<file path="src/rtl/spi_master_tx_if.sv">
// FIFO read port, enable/status and SPI pins of spi_master_tx bundled as one interface.
// master = transmitter side, slave = the FIFO/controller/SPI peer side.
interface spi_master_tx_if #(
   parameter int unsigned DATA_W = 8
);
   logic              enable;
   logic              rd_empty;
   logic [DATA_W-1:0] rd_data;
   logic              rd_en;
   logic              sclk;
   logic              cs_n;
   logic              mosi;
   logic              busy;
   logic              done;

   modport master (
      input  enable, rd_empty, rd_data,
      output rd_en, sclk, cs_n, mosi, busy, done
   );

   modport slave (
      output enable, rd_empty, rd_data,
      input  rd_en, sclk, cs_n, mosi, busy, done
   );
endinterface

</file>
<file path="src/rtl/spi_master_tx.sv">
// SPI mode-0 transmitter: pops words from a TX FIFO and shifts them out MSB-first.
// Optional SPI_MASTER_TX_BURST_EN keeps cs_n low and chains words back-to-back.
module spi_master_tx #(
   parameter int unsigned DATA_W   = 8,
   parameter int unsigned CLK_DIV  = 4,
   parameter int unsigned CS_SETUP = 2,
   parameter int unsigned CS_HOLD  = 2,
   parameter int unsigned IDLE_GAP = 2
) (
   input  logic            rd_clk,
   input  logic            rd_rst_n,
   spi_master_tx_if.master bus
);

   localparam int unsigned M1      = (CLK_DIV > CS_SETUP) ? CLK_DIV : CS_SETUP;
   localparam int unsigned M2      = (CS_HOLD > IDLE_GAP) ? CS_HOLD : IDLE_GAP;
   localparam int unsigned CNT_MAX = (M1 > M2) ? M1 : M2;
   localparam int unsigned CNT_W   = $clog2(CNT_MAX + 1);
   localparam int unsigned BIT_W   = $clog2(DATA_W);

   localparam logic [CNT_W-1:0] DIV_LD   = CNT_W'(CLK_DIV - 1);
   localparam logic [CNT_W-1:0] SETUP_LD = CNT_W'((CS_SETUP > 1) ? (CS_SETUP - 2) : 0);
   localparam logic [CNT_W-1:0] HOLD_LD  = CNT_W'(CS_HOLD - 1);
   localparam logic [CNT_W-1:0] GAP_LD   = CNT_W'(IDLE_GAP - 1);
   localparam logic [BIT_W-1:0] BIT_LD   = BIT_W'(DATA_W - 1);

   localparam logic [2:0] S_IDLE  = 3'd0;
   localparam logic [2:0] S_FETCH = 3'd1;
   localparam logic [2:0] S_SETUP = 3'd2;
   localparam logic [2:0] S_SHIFT = 3'd3;
   localparam logic [2:0] S_HOLD  = 3'd4;
   localparam logic [2:0] S_GAP   = 3'd5;

   logic [2:0]        state_q, state_d;
   logic [CNT_W-1:0]  cnt_q, cnt_d;
   logic [BIT_W-1:0]  bit_q, bit_d;
   logic [DATA_W-1:0] shreg_q, shreg_d;
   logic              rd_en_q, rd_en_d;
   logic              sclk_q, sclk_d;
   logic              cs_n_q, cs_n_d;
   logic              mosi_q, mosi_d;
   logic              busy_q, busy_d;
   logic              done_q, done_d;
`ifdef SPI_MASTER_TX_BURST_EN
   logic [1:0]        ld_q, ld_d;
`endif

   always_ff @(posedge rd_clk or negedge rd_rst_n) begin
      if (!rd_rst_n) begin
         state_q <= S_IDLE;
         cnt_q   <= '0;
         bit_q   <= '0;
         shreg_q <= '0;
         rd_en_q <= 1'b0;
         sclk_q  <= 1'b0;
         cs_n_q  <= 1'b1;
         mosi_q  <= 1'b0;
         busy_q  <= 1'b0;
         done_q  <= 1'b0;
`ifdef SPI_MASTER_TX_BURST_EN
         ld_q    <= 2'd0;
`endif
      end else begin
         state_q <= state_d;
         cnt_q   <= cnt_d;
         bit_q   <= bit_d;
         shreg_q <= shreg_d;
         rd_en_q <= rd_en_d;
         sclk_q  <= sclk_d;
         cs_n_q  <= cs_n_d;
         mosi_q  <= mosi_d;
         busy_q  <= busy_d;
         done_q  <= done_d;
`ifdef SPI_MASTER_TX_BURST_EN
         ld_q    <= ld_d;
`endif
      end
   end

   always_comb begin
      state_d = state_q;
      cnt_d   = cnt_q;
      bit_d   = bit_q;
      shreg_d = shreg_q;
      rd_en_d = 1'b0;
      sclk_d  = sclk_q;
      cs_n_d  = cs_n_q;
      mosi_d  = mosi_q;
      done_d  = 1'b0;
`ifdef SPI_MASTER_TX_BURST_EN
      ld_d    = ld_q;
`endif

      case (state_q)
         S_IDLE: begin
            if (bus.enable && !bus.rd_empty) begin
               rd_en_d = 1'b1;
               state_d = S_FETCH;
               cnt_d   = CNT_W'(1);
            end
         end
         // First cycle: pop in flight, drop cs_n. Second cycle: FIFO data is valid.
         S_FETCH: begin
            if (cnt_q != '0) begin
               cnt_d  = cnt_q - CNT_W'(1);
               cs_n_d = 1'b0;
            end else begin
               shreg_d = bus.rd_data;
               mosi_d  = bus.rd_data[DATA_W-1];
               if (CS_SETUP > 1) begin
                  state_d = S_SETUP;
                  cnt_d   = SETUP_LD;
               end else begin
                  state_d = S_SHIFT;
                  cnt_d   = DIV_LD;
                  bit_d   = BIT_LD;
               end
            end
         end
         S_SETUP: begin
            if (cnt_q != '0) begin
               cnt_d = cnt_q - CNT_W'(1);
            end else begin
               state_d = S_SHIFT;
               cnt_d   = DIV_LD;
               bit_d   = BIT_LD;
            end
         end
         S_SHIFT: begin
            if (cnt_q != '0) begin
               cnt_d = cnt_q - CNT_W'(1);
            end else if (!sclk_q) begin
               sclk_d = 1'b1;
               cnt_d  = DIV_LD;
            end else begin
               sclk_d = 1'b0;
               cnt_d  = DIV_LD;
               if (bit_q != '0) begin
                  bit_d   = bit_q - BIT_W'(1);
                  shreg_d = {shreg_q[DATA_W-2:0], shreg_q[DATA_W-1]};
                  mosi_d  = shreg_q[DATA_W-2];
               end else begin
`ifdef SPI_MASTER_TX_BURST_EN
                  // Chain the next word into the low phase that starts right now.
                  if (bus.enable && !bus.rd_empty) begin
                     rd_en_d = 1'b1;
                     done_d  = 1'b1;
                     bit_d   = BIT_LD;
                     ld_d    = 2'd1;
                  end else begin
                     state_d = S_HOLD;
                     cnt_d   = HOLD_LD;
                  end
`else
                  state_d = S_HOLD;
                  cnt_d   = HOLD_LD;
`endif
               end
            end
         end
         S_HOLD: begin
            if (cnt_q != '0) begin
               cnt_d = cnt_q - CNT_W'(1);
            end else begin
               cs_n_d  = 1'b1;
               done_d  = 1'b1;
               state_d = S_GAP;
               cnt_d   = GAP_LD;
            end
         end
         S_GAP: begin
            if (cnt_q != '0) begin
               cnt_d = cnt_q - CNT_W'(1);
            end else begin
               state_d = S_IDLE;
            end
         end
         default: state_d = S_IDLE;
      endcase

`ifdef SPI_MASTER_TX_BURST_EN
      // Burst load lands two cycles after the chaining fall, once rd_data is valid.
      if (ld_q == 2'd1) begin
         ld_d = 2'd2;
      end else if (ld_q == 2'd2) begin
         shreg_d = bus.rd_data;
         mosi_d  = bus.rd_data[DATA_W-1];
         ld_d    = 2'd0;
      end
`endif

      busy_d = (state_d != S_IDLE);
   end

   assign bus.rd_en = rd_en_q;
   assign bus.sclk  = sclk_q;
   assign bus.cs_n  = cs_n_q;
   assign bus.mosi  = mosi_q;
   assign bus.busy  = busy_q;
   assign bus.done  = done_q;

endmodule
</file>
<file path="src/flat_wrapper.sv">
// flat-port wrapper written by rule: the top's interface ports become plain ports
module spi_master_tx_flat 
#(
   parameter int unsigned DATA_W   = 8,
   parameter int unsigned CLK_DIV  = 4,
   parameter int unsigned CS_SETUP = 2,
   parameter int unsigned CS_HOLD  = 2,
   parameter int unsigned IDLE_GAP = 2
)
  (rd_clk, rd_rst_n, bus_enable, bus_rd_empty, bus_rd_data, bus_rd_en, bus_sclk, bus_cs_n, bus_mosi, bus_busy, bus_done);
  spi_master_tx_if #(.DATA_W(DATA_W)) bus_i ();
  input  logic rd_clk;
  input  logic rd_rst_n;
  input wire logic [$bits(bus_i.enable)-1:0] bus_enable;
  input wire logic [$bits(bus_i.rd_empty)-1:0] bus_rd_empty;
  input wire logic [$bits(bus_i.rd_data)-1:0] bus_rd_data;
  output wire logic [$bits(bus_i.rd_en)-1:0] bus_rd_en;
  output wire logic [$bits(bus_i.sclk)-1:0] bus_sclk;
  output wire logic [$bits(bus_i.cs_n)-1:0] bus_cs_n;
  output wire logic [$bits(bus_i.mosi)-1:0] bus_mosi;
  output wire logic [$bits(bus_i.busy)-1:0] bus_busy;
  output wire logic [$bits(bus_i.done)-1:0] bus_done;
  assign bus_i.enable = bus_enable;
  assign bus_i.rd_empty = bus_rd_empty;
  assign bus_i.rd_data = bus_rd_data;
  assign bus_rd_en = bus_i.rd_en;
  assign bus_sclk = bus_i.sclk;
  assign bus_cs_n = bus_i.cs_n;
  assign bus_mosi = bus_i.mosi;
  assign bus_busy = bus_i.busy;
  assign bus_done = bus_i.done;
  spi_master_tx #(.DATA_W(DATA_W), .CLK_DIV(CLK_DIV), .CS_SETUP(CS_SETUP), .CS_HOLD(CS_HOLD), .IDLE_GAP(IDLE_GAP)) u_core (.rd_clk(rd_clk), .rd_rst_n(rd_rst_n), .bus(bus_i));
endmodule
</file>
<file path="config.mk">
export PLATFORM = asap7
export DESIGN_NAME = spi_master_tx_flat
export DESIGN_NICKNAME = d
export VERILOG_FILES = /design/src/rtl/spi_master_tx_if.sv /design/src/rtl/spi_master_tx.sv /design/src/flat_wrapper.sv
export SDC_FILE = /design/constraint.sdc
export NUM_CORES = 1
export LEC_CHECK = 0
export BUFFER_PORTS_ARGS = -buffer_cell BUFx2_ASAP7_75t_R
export CAP_MARGIN = 20
export CORE_AREA = 0.8 0.8 7.8 8
export CORNER = WC
export CTS_BUF_LIST = BUFx8_ASAP7_75t_R
export CTS_CLUSTER_DIAMETER = 30
export DETAILED_ROUTE_END_ITERATION = 10
export DIE_AREA = 0 0 8.6 8.8
export GPL_TIMING_DRIVEN = 0
export PLACE_DENSITY_LB_ADDON = 0.15
export REMOVE_ABC_BUFFERS = 1
export SKIP_CTS_REPAIR_TIMING = 1
export SYNTH_ARGS = -nofsm -noshare
export SYNTH_HDL_FRONTEND = slang
export SYNTH_SLANG_ARGS = --single-unit
</file>
<file path="constraint.sdc">
# times in ps, capacitances in fF
create_clock -name rd_clk -period 452 [get_ports rd_clk]
set_input_delay 67.8 -clock rd_clk [delete_from_list [all_inputs] [get_ports rd_clk]]
set_output_delay 67.8 -clock rd_clk [all_outputs]
set_load 1 [all_outputs]
</file>
==> results.yml, run 1 <==
timing:
  rsz0062_at_grt: "no"
  slew_headroom_pct: 47.1
  holdWs_ps: 24.1
  tightest_slew_ps: 169
  finalHoldViolCount: 0
  drv_slew: 0
  skew_ps: 3.13
  fin_crit_sh_pct: 94.5
  setup_violations: 0
  fmax_mhz: 2340
  period_needed_ps: 427
critical_path:
  setup.worst_path.start: "u_core.state_q[2]$_DFF_PN0_"
  crit_path_end_kind: "register"
  cp_top_family: "flip-flops"
  crit_chain: "INVx8 > OR3x2 > OA211x2 > AOI21x1"
  slowest_delay_ps: 155
  cp_slowest_cell: "DFFASRHQNx1"
  rr_startpoint: "u_core.state_q[2]$_DFF_PN0_"
  crit_type: "register to register"
  crit_required_ps: 485
  cp-start-kind: "register"
  cp.arrival_ps: 460
  cp_max_fo: 19
  critical_path_buf_inv_count: 1
grt:
  grt_usage_pct: 5.55
  grt_start_max_net_pins: 23
  grt_pass1_vias: 1191
  grt_overflow: 0
  grt_first_pass_wirelength_microns: 539
yosys:
  netlist_area_sq_um: 19.0
  synth-seq-cells: 22
  synth_top_area_share_pct: 44.0
  netlist_instances: 130
  yosys_warnings: 1
  async_reset_ff_share_pct: 100
  yosys.area.top_type: "DFFASRHQNx1"
  synth_flop_cell: "DFFASRHQNx1"
  synth.area.top_cells: "DFFASRHQNx1, AOI21x1, OA211x2"
  ys_types: 29
  syn_area_per_cell_sq_um: 0.146
  seq_area_frac_synth_pct: 44.0
layout:
  n_antenna_cell: 0
  nets: 179
  area_delta_synth_final_pct: 16.9
  final_util_pct: 45.3
  drive_gt1_share_pct: 29.5
  stdcell_count: 218
floorplan:
  start_util_pct: 38.8
  io_pins: 18
  die_w_microns: 8.60
  die_h_microns: 8.80
  coreArea_sq_um: 48.9
  die_area_sq_um: 75.7
  num_rows: 26
routing:
  vias: 1296
  post_drt_wl_per_cell_microns: 1.45
  route.detailed.drc: 0
  vias_per_cell: 5.94
  drt_wl_total_microns: 316
  first_pass_iters: 3
  drt-initial-drc-count: 23
  ant_nets: 0
power:
  power_frac_seq_pct: 40.1
  p_per_area_mw_per_mm2: 9870
  p_leak_nw: 211
  power_frac_comb_pct: 44.5
  ir_drop_v: 0.00206
  clkPwrFrac_pct: 15.4
  sw_frac_of_total_pct: 39.6
  intPower_mw: 0.132
  p_switching_mw: 0.0867
min_path:
  hold_class: "primary input to async pin"
status:
  status: "completed"
job:
  maxCapViolations: 0
placed_design:
  place_inst: 214
  place_hpwl_microns: 228
  portBuffers: 17
  place.gp.congestion: 0.512
cts:
  clkSlewWorstSetupHoldPaths_ps: 25
  cts.sinks: 22
  cts-root-buf: "BUFx8"
  clock_latency_ps: 65
  cts_buffers: 3
  cts_tree: "built"
  h-tree-depth: 1
  cts_buffer_depth: 2
==> worst paths after layout <==
check                                                      to  slack (ps)  cells after the start
worst max register to register  u_core.shreg_q[0]$_DFFE_PN0P_          25                      4
worst min register to register  u_core.shreg_q[3]$_DFFE_PN0P_          82                      1
max in group asynchronous         u_core.bus.cs_n$_DFFE_PN1P_         354                      1
min in group rd_clk                u_core.bus.rd_en$_DFF_PN0_          57                      2
worst max-delay path            u_core.shreg_q[0]$_DFFE_PN0P_          25                      4
worst min-delay path            u_core.shreg_q[5]$_DFFE_PN0P_          24                      1
==> worst register-to-register path: stages (launching register included) <==
cell and delay (ps):
DFFASRHQNx1 155, INVx8 34, OR3x2 104, OA211x2 82, AOI21x1 20
==> synth_stat cells, drive strengths merged (4+ instances only) <==
cell type,number
OA21,6
AOI21,11
DFFASRHQN,22
NAND2,11
INV,18
OA211,10
BUF,6
NOR2,5
AND2,4
AND3,7
AO21,10
OR3,4
==> power groups by stage <==
| stage | registers [mW] | logic [mW] | clock network (mW) |
|---|---|---|---|
| 2_1_floorplan | 0.0854 | 0.0841 | 0 |
| 3_3_place_gp | 0.0879 | 0.0967 | 0 |
| 3_5_place_dp | 0.0884 | 0.0979 | 0 |
| 4_1_cts | 0.0874 | 0.0983 | 0.0343 |
| 5_1_grt | 0.0891 | 0.104 | 0.0361 |
| 6_report | 0.0877 | 0.0973 | 0.0337 |
==> layout make-up <==
class                           count  area, sq um
Inverter                           18        0.904
Clock buffer                        3        0.525
Clock inverter                      1       0.0729
Timing Repair Buffer               17         1.24
Multi-Input combinational cell     83         8.60
Tap cell                           52         1.52
Sequential cell                    22         8.34
Tie cell                           22        0.962
Fill cell                         259         26.7
==> metrics by stage <==
stage	TNS, ps	setup WS (ps)	instance area (sq um)	power (mW)
3_5_place_dp	-200	-26.7	21.5	0.186
3_3_place_gp	-170	-20.5	21.5	0.185
5_1_grt	0	11.1	22.2	0.229
4_1_cts	-207	-27.0	22.1	0.220
2_1_floorplan	0	18.5	18.8	0.169
6_report	0	24.7	22.2	0.219
==> placed cells by master (no fill, tap or decap), types with 4 or more instances in the layout <==
master and count:
OA21x2 6, AND3x1 7, INVx1 16, NAND2x1 11, DFFASRHQNx1 22, AO21x1 9
BUFx2 17, NOR2x1 5, AND2x2 4, AOI21x1 11, OA211x2 10, TIEHIx1 22
==> cell families (layout without fill, tap and decap cells) <==
logic type / Yosys count / in the layout / share of synthesized area [%]
xor+xnor: 2 / 2 / 1.69
simple gates: 38 / 38 / 18.5
flops: 22 / 22 / 44.0
buf+inv: 24 / 39 / 10.5
compound gates: 43 / 43 / 25.2
other cells: 1 / 22 / 0.231
==> sequential cells by signal (all words and copies together), names as in the netlist <==
name              count
u_core.bus.mosi       1
u_core.bit_q          3
u_core.shreg_q        7
u_core.state_q        3
u_core.bus.cs_n       1
u_core.bus.done       1
u_core.cnt_q          3
u_core.bus.sclk       1
u_core.bus.rd_en      1
u_core.bus.busy       1
==> layer usage <==
| metal | vias to the layer above | part of all wire (%) | track usage [%] | wire, microns |
|---|---|---|---|---|
| M7 | - | 0 | 0 | 0 |
| M6 | 0 | 0 | 0 | 0 |
| M5 | 0 | 2.8 | 2.06 | 9 |
| M4 | 12 | 9.8 | 1.88 | 31 |
| M3 | 64 | 47 | 10.3 | 147 |
| M2 | 723 | 40 | 12.9 | 127 |
| M1 | 497 | - | - | - |
No activity file was read; power rests on OpenSTA's default activity.
==> run 2: changes to the inputs <==
- BUFFER_PORTS_ARGS: -buffer_cell BUFx2_ASAP7_75t_R -> unset
- DONT_BUFFER_PORTS: unset -> 1
==> run 2 against run 1 <==
  * Via count shrank 4.9%
  * Non-clock buffer count shrank 16
  * Clock skew shrank 0.29 ps
  * Global-route usage shrank 0.43 points
  * Design area shrank 4.8%
  * Combinational power shrank 4.2%
  * Critical path type unchanged
  * Critical endpoint is now u_core.shreg_q[2]$_DFFE_PN0P_
==> results.yml, run 2 (synthesis gave the netlist of run 1 again) <==
status:
  status: "completed"
timing:
  period_needed_ps: 426
  setup_ws_ps: 25.8
  skew_ps: 2.84
  finalHoldViolCount: 0
  rsz0062_at_grt: "no"
  setup_violations: 0
  fmax_mhz: 2350
  holdWs_ps: 26.5
  tightest_slew_ps: 168
  fin_crit_sh_pct: 94.3
  slew_headroom_pct: 47.5
  drv_slew: 0
layout:
  final_util_pct: 43.1
  largest_reg_flops: 7
  stdcell_count: 202
  regMostFlops: "u_core.shreg_q"
  n_antenna_cell: 0
  drive_gt1_share_pct: 22.0
  area_delta_synth_final_pct: 11.3
  nets: 163
  most-common-layout-cells: "DFFASRHQNx1, TIEHIx1, INVx1, NAND2x1, AOI21x1"
  fill_cells: 255
grt:
  grt_util_m4_pct: 1.34
  grt_overflow: 0
  grt_usage_pct: 5.12
  grt_first_pass_wirelength_microns: 501
  grt_busiest_layer: "M2"
  grt_pass1_vias: 1107
  m2_usage_pct: 12.8
  grt_use_m3_pct: 8.85
  grt_start_max_net_pins: 23
power:
  p_leak_nw: 194
  p_per_area_mw_per_mm2: 10400
  ir_drop_v: 0.00239
cts:
  clock_latency_ps: 64
  cts_buffer_depth: 2
  h-tree-depth: 1
  clkSlewWorstSetupHoldPaths_ps: 24
  cts.sinks: 22
  cts-root-buf: "BUFx8"
  cts_tree: "built"
  cts_buffers: 3
placed_design:
  place_inst: 197
  place.gp.congestion: 0.507
  portBuffers: 0
  place_ws_ps: -20.5
  place_hpwl_microns: 220
routing:
  drt_wl_total_microns: 307
  drt-initial-drc-count: 30
  vias: 1232
  route.detailed.drc: 0
  vias_per_cell: 6.10
  first_pass_iters: 3
  ant_nets: 0
  post_drt_wl_per_cell_microns: 1.52
critical_path:
  crit_required_ps: 483
  r2r_setup_slack_ps: 26
  critical_path_buf_inv_count: 1
  rr_startpoint: "u_core.state_q[2]$_DFF_PN0_"
  crit_chain: "INVx8 > OR3x2 > OA211x2 > AOI21x1"
  crit_path_end_kind: "register"
  cp_top_family: "flip-flops"
  slowest_delay_ps: 156
  cp.arrival_ps: 457
  r2r_end: "u_core.shreg_q[2]$_DFFE_PN0P_"
  cp-endpoint: "u_core.shreg_q[2]$_DFFE_PN0P_"
  setup.worst_path.start: "u_core.state_q[2]$_DFF_PN0_"
  crit_cells: 4
  cp_slowest_cell: "DFFASRHQNx1"
  crit_type: "register to register"
  cp-start-kind: "register"
  cp_max_fo: 19
  reg2regPathDepth: 4
floorplan:
  coreArea_sq_um: 48.9
  io_pins: 18
  die_w_microns: 8.60
  die_h_microns: 8.80
  num_rows: 26
  die_area_sq_um: 75.7
  start_util_pct: 38.8
min_path:
  hold_class: "primary input to async pin"
job:
  maxCapViolations: 0
[run 2: changes by cell type in the layout (fill, tap and decap cells not counted), sizes merged]
| cell | change |
|---|---|
| BUF | -15 |
| INV | -1 |
[run 2: through the flow]
stage	power (mW)	setup TNS [ps]	instance area [sq um]
floorplan	0.169	0	18.8
global placement	0.180	-168	20.3
detailed placement	0.181	-158	20.3
CTS	0.219	-165	21.0
global route	0.228	0	21.1
finish	0.219	0	21.1
[run 2: area by class of cell]
cell class | instances | area [sq um] | area share, %
flip-flops and latches | 22 | 8.34 | 39.5
well taps | 52 | 1.52 | 7.19
inverters | 18 | 0.904 | 4.28
clock buffers | 4 | 0.700 | 3.32
multi-input cells | 83 | 8.60 | 40.8
tie cells | 22 | 0.962 | 4.56
repair buffers | 1 | 0.0729 | 0.346
[run 2: power by group]
group | leakage [nW] | internal [mW] | switching (mW)
logic | 125 | 0.0435 | 0.0495
clock network | 13.2 | 0.0235 | 0.0143
registers | 55.9 | 0.0670 | 0.0205
total | 194 | 0.134 | 0.0843
[run 2: worst register-to-register path: stages, from the launching register on]
cell	delay [ps]
DFFASRHQNx1	156
INVx8	34
OR3x2	104
OA211x2	79
AOI21x1	21
[run 2: metal layers]
layer	vias to the layer above	wire length, microns
M1	465	-
M2	708	136
M3	50	141
M4	9	18
M5	0	11
M6	0	0
M7	-	0
[run 2: worst min-delay path by stage]
stage,from,end,slack [ps],cells past startpoint
after global placement,rd_rst_n,u_core.bus.cs_n$_DFFE_PN1P_,28,0
after global routing,bus_enable,u_core.bus.rd_en$_DFF_PN0_,29,1
final,rd_rst_n,u_core.shreg_q[6]$_DFFE_PN0P_,27,1
after CTS,rd_rst_n,u_core.bus.cs_n$_DFFE_PN1P_,-44,0
after floorplan,rd_rst_n,u_core.bus.cs_n$_DFFE_PN1P_,25,0
after detailed placement,rd_rst_n,u_core.bus.cs_n$_DFFE_PN1P_,28,0
==> run 3: changes to the inputs <==
- clock period: 452 -> 510 ps (I/O delays scaled with it)
==> run 3 against run 2 <==
  * Total power is 11% lower
  * Critical endpoint unchanged
  * Sequential cell count did not move
  * Largest cell class unchanged
  * Sequential power shrank 11%
  * Register-to-register slack better by 11 ps
  * First-iteration DRC count grew 13%
  * Final cell count unchanged
==> results.yml, run 3 (synthesis gave the netlist of run 1 again) <==
routing:
  first_pass_iters: 3
  route.detailed.drc: 0
  ant_nets: 0
  drt_wl_total_microns: 306
  vias_per_cell: 6.16
  vias: 1244
  post_drt_wl_per_cell_microns: 1.51
  drt-initial-drc-count: 34
critical_path:
  cp_top_family: "simple AND/OR/NAND/NOR gates"
  crit_required_ps: 541
  setup.worst_path.start: "u_core.state_q[2]$_DFF_PN0_"
  cp_slowest_cell: "DFFASRHQNx1"
  crit_path_end_kind: "register"
  crit_chain: "INVx8 > OR3x1 > NAND2x1 > OA211x2 > AOI21x1"
  cp.arrival_ps: 504
  cp_max_fo: 19
  critical_path_buf_inv_count: 1
  crit_type: "register to register"
  cp-start-kind: "register"
  rr_startpoint: "u_core.state_q[2]$_DFF_PN0_"
  reg2regPathDepth: 5
  slowest_delay_ps: 156
  crit_cells: 5
power:
  p_per_area_mw_per_mm2: 9210
  p_switching_mw: 0.0748
  power_frac_seq_pct: 39.9
  power_frac_comb_pct: 42.7
  intPower_mw: 0.119
  p_leak_nw: 194
  ir_drop_v: 0.00209
  clkPwrFrac_pct: 17.3
  sw_frac_of_total_pct: 38.5
floorplan:
  die_area_sq_um: 75.7
  coreArea_sq_um: 48.9
  start_util_pct: 38.8
  die_w_microns: 8.60
  io_pins: 18
  die_h_microns: 8.80
  num_rows: 26
timing:
  fin_crit_sh_pct: 92.8
  fmax_mhz: 2110
  skew_ps: 2.81
  period_needed_ps: 473
  slew_headroom_pct: 21.3
  finalHoldViolCount: 0
  tightest_slew_ps: 252
  setup_violations: 0
  rsz0062_at_grt: "no"
  drv_slew: 0
  setup_tns_ps: 0
grt:
  grt_overflow: 0
  grt_first_pass_wirelength_microns: 501
  grt_start_max_net_pins: 23
  grt_pass1_vias: 1107
  grt_usage_pct: 5.12
layout:
  n_antenna_cell: 0
  layout.area.seq_sq_um: 8.34
  drive_gt1_share_pct: 21.3
  multi_input_area_sq_um: 8.59
  fill_cells: 254
  finalInstanceArea_sq_um: 21.1
  most-common-layout-cells: "DFFASRHQNx1, TIEHIx1, INVx1, NAND2x1, AOI21x1"
  largest_reg_flops: 7
  area_delta_synth_final_pct: 11.2
  regMostFlops: "u_core.shreg_q"
  nets: 163
cts:
  cts_buffer_depth: 2
  cts_buffers: 3
  h-tree-depth: 1
  cts_tree: "built"
  clkSlewWorstSetupHoldPaths_ps: 24
  cts.sinks: 22
  clock_latency_ps: 64
  cts-root-buf: "BUFx8"
placed_design:
  portBuffers: 0
  place.gp.congestion: 0.507
  place_area_sq_um: 20.3
  place_hpwl_microns: 220
min_path:
  hold_class: "primary input to async pin"
status:
  status: "completed"
job:
  maxCapViolations: 0
## run 3: cell count changes in the layout (fill, tap and decap cells not counted)
| cell | before | now |
|---|---|---|
| OR3x1 | 3 | 4 |
| OR3x2 | 1 | 0 |
## run 3: power by group through the flow
| stage | clock, mW | sequential (mW) | combinational (mW) |
|---|---|---|---|
| 6_report | 0.0337 | 0.0776 | 0.0829 |
| 5_1_grt | 0.0358 | 0.0790 | 0.0881 |
| 4_1_cts | 0.0343 | 0.0775 | 0.0825 |
| 3_5_place_dp | 0 | 0.0783 | 0.0822 |
| 3_3_place_gp | 0 | 0.0780 | 0.0814 |
| 2_1_floorplan | 0 | 0.0757 | 0.0745 |
## run 3: worst register-to-register path: stages, from the launching register on
cell,delay (ps)
DFFASRHQNx1,156
INVx8,33
OR3x1,131
NAND2x1,29
OA211x2,69
AOI21x1,22
## run 3: cell type report
type / instances / area share [%]
clock buffer: 4 / 3.32
inverter: 18 / 4.29
multi-input combinational: 83 / 40.7
timing repair buffer: 1 / 0.346
sequential: 22 / 39.6
tie: 22 / 4.56
tap: 52 / 7.19
## run 3: metrics by stage
step	total power [mW]	util, %	instances	setup slack (ps)	hold WS (ps)
floorplan	0.150	-	145	76.5	33.7
global route	0.203	43.1	202	17.5	37.5
CTS	0.194	43.0	201	37.0	-35.7
global placement	0.159	41.5	197	38.2	36.5
finish	0.194	43.1	202	36.8	35.7
detailed placement	0.160	41.5	197	37.5	36.9
## run 3: final timing paths
check,end,slack (ps)
max in group asynchronous,u_core.bus.cs_n$_DFFE_PN1P_,403
hold reg to reg,u_core.bit_q[2]$_DFFE_PN0P_,81
setup reg to reg,u_core.shreg_q[2]$_DFFE_PN0P_,37
setup / recovery,u_core.shreg_q[2]$_DFFE_PN0P_,37
hold / removal,u_core.shreg_q[6]$_DFFE_PN0P_,36
min in group rd_clk,u_core.bus.rd_en$_DFF_PN0_,38
## run 3: routing by layer
metal,up-vias,wire length [microns],track usage [%]
M2,716,135,12.8
M7,-,0,0
M1,465,-,-
M5,0,12,2.12
M3,52,139,8.85
M6,0,0,0
M4,11,19,1.34
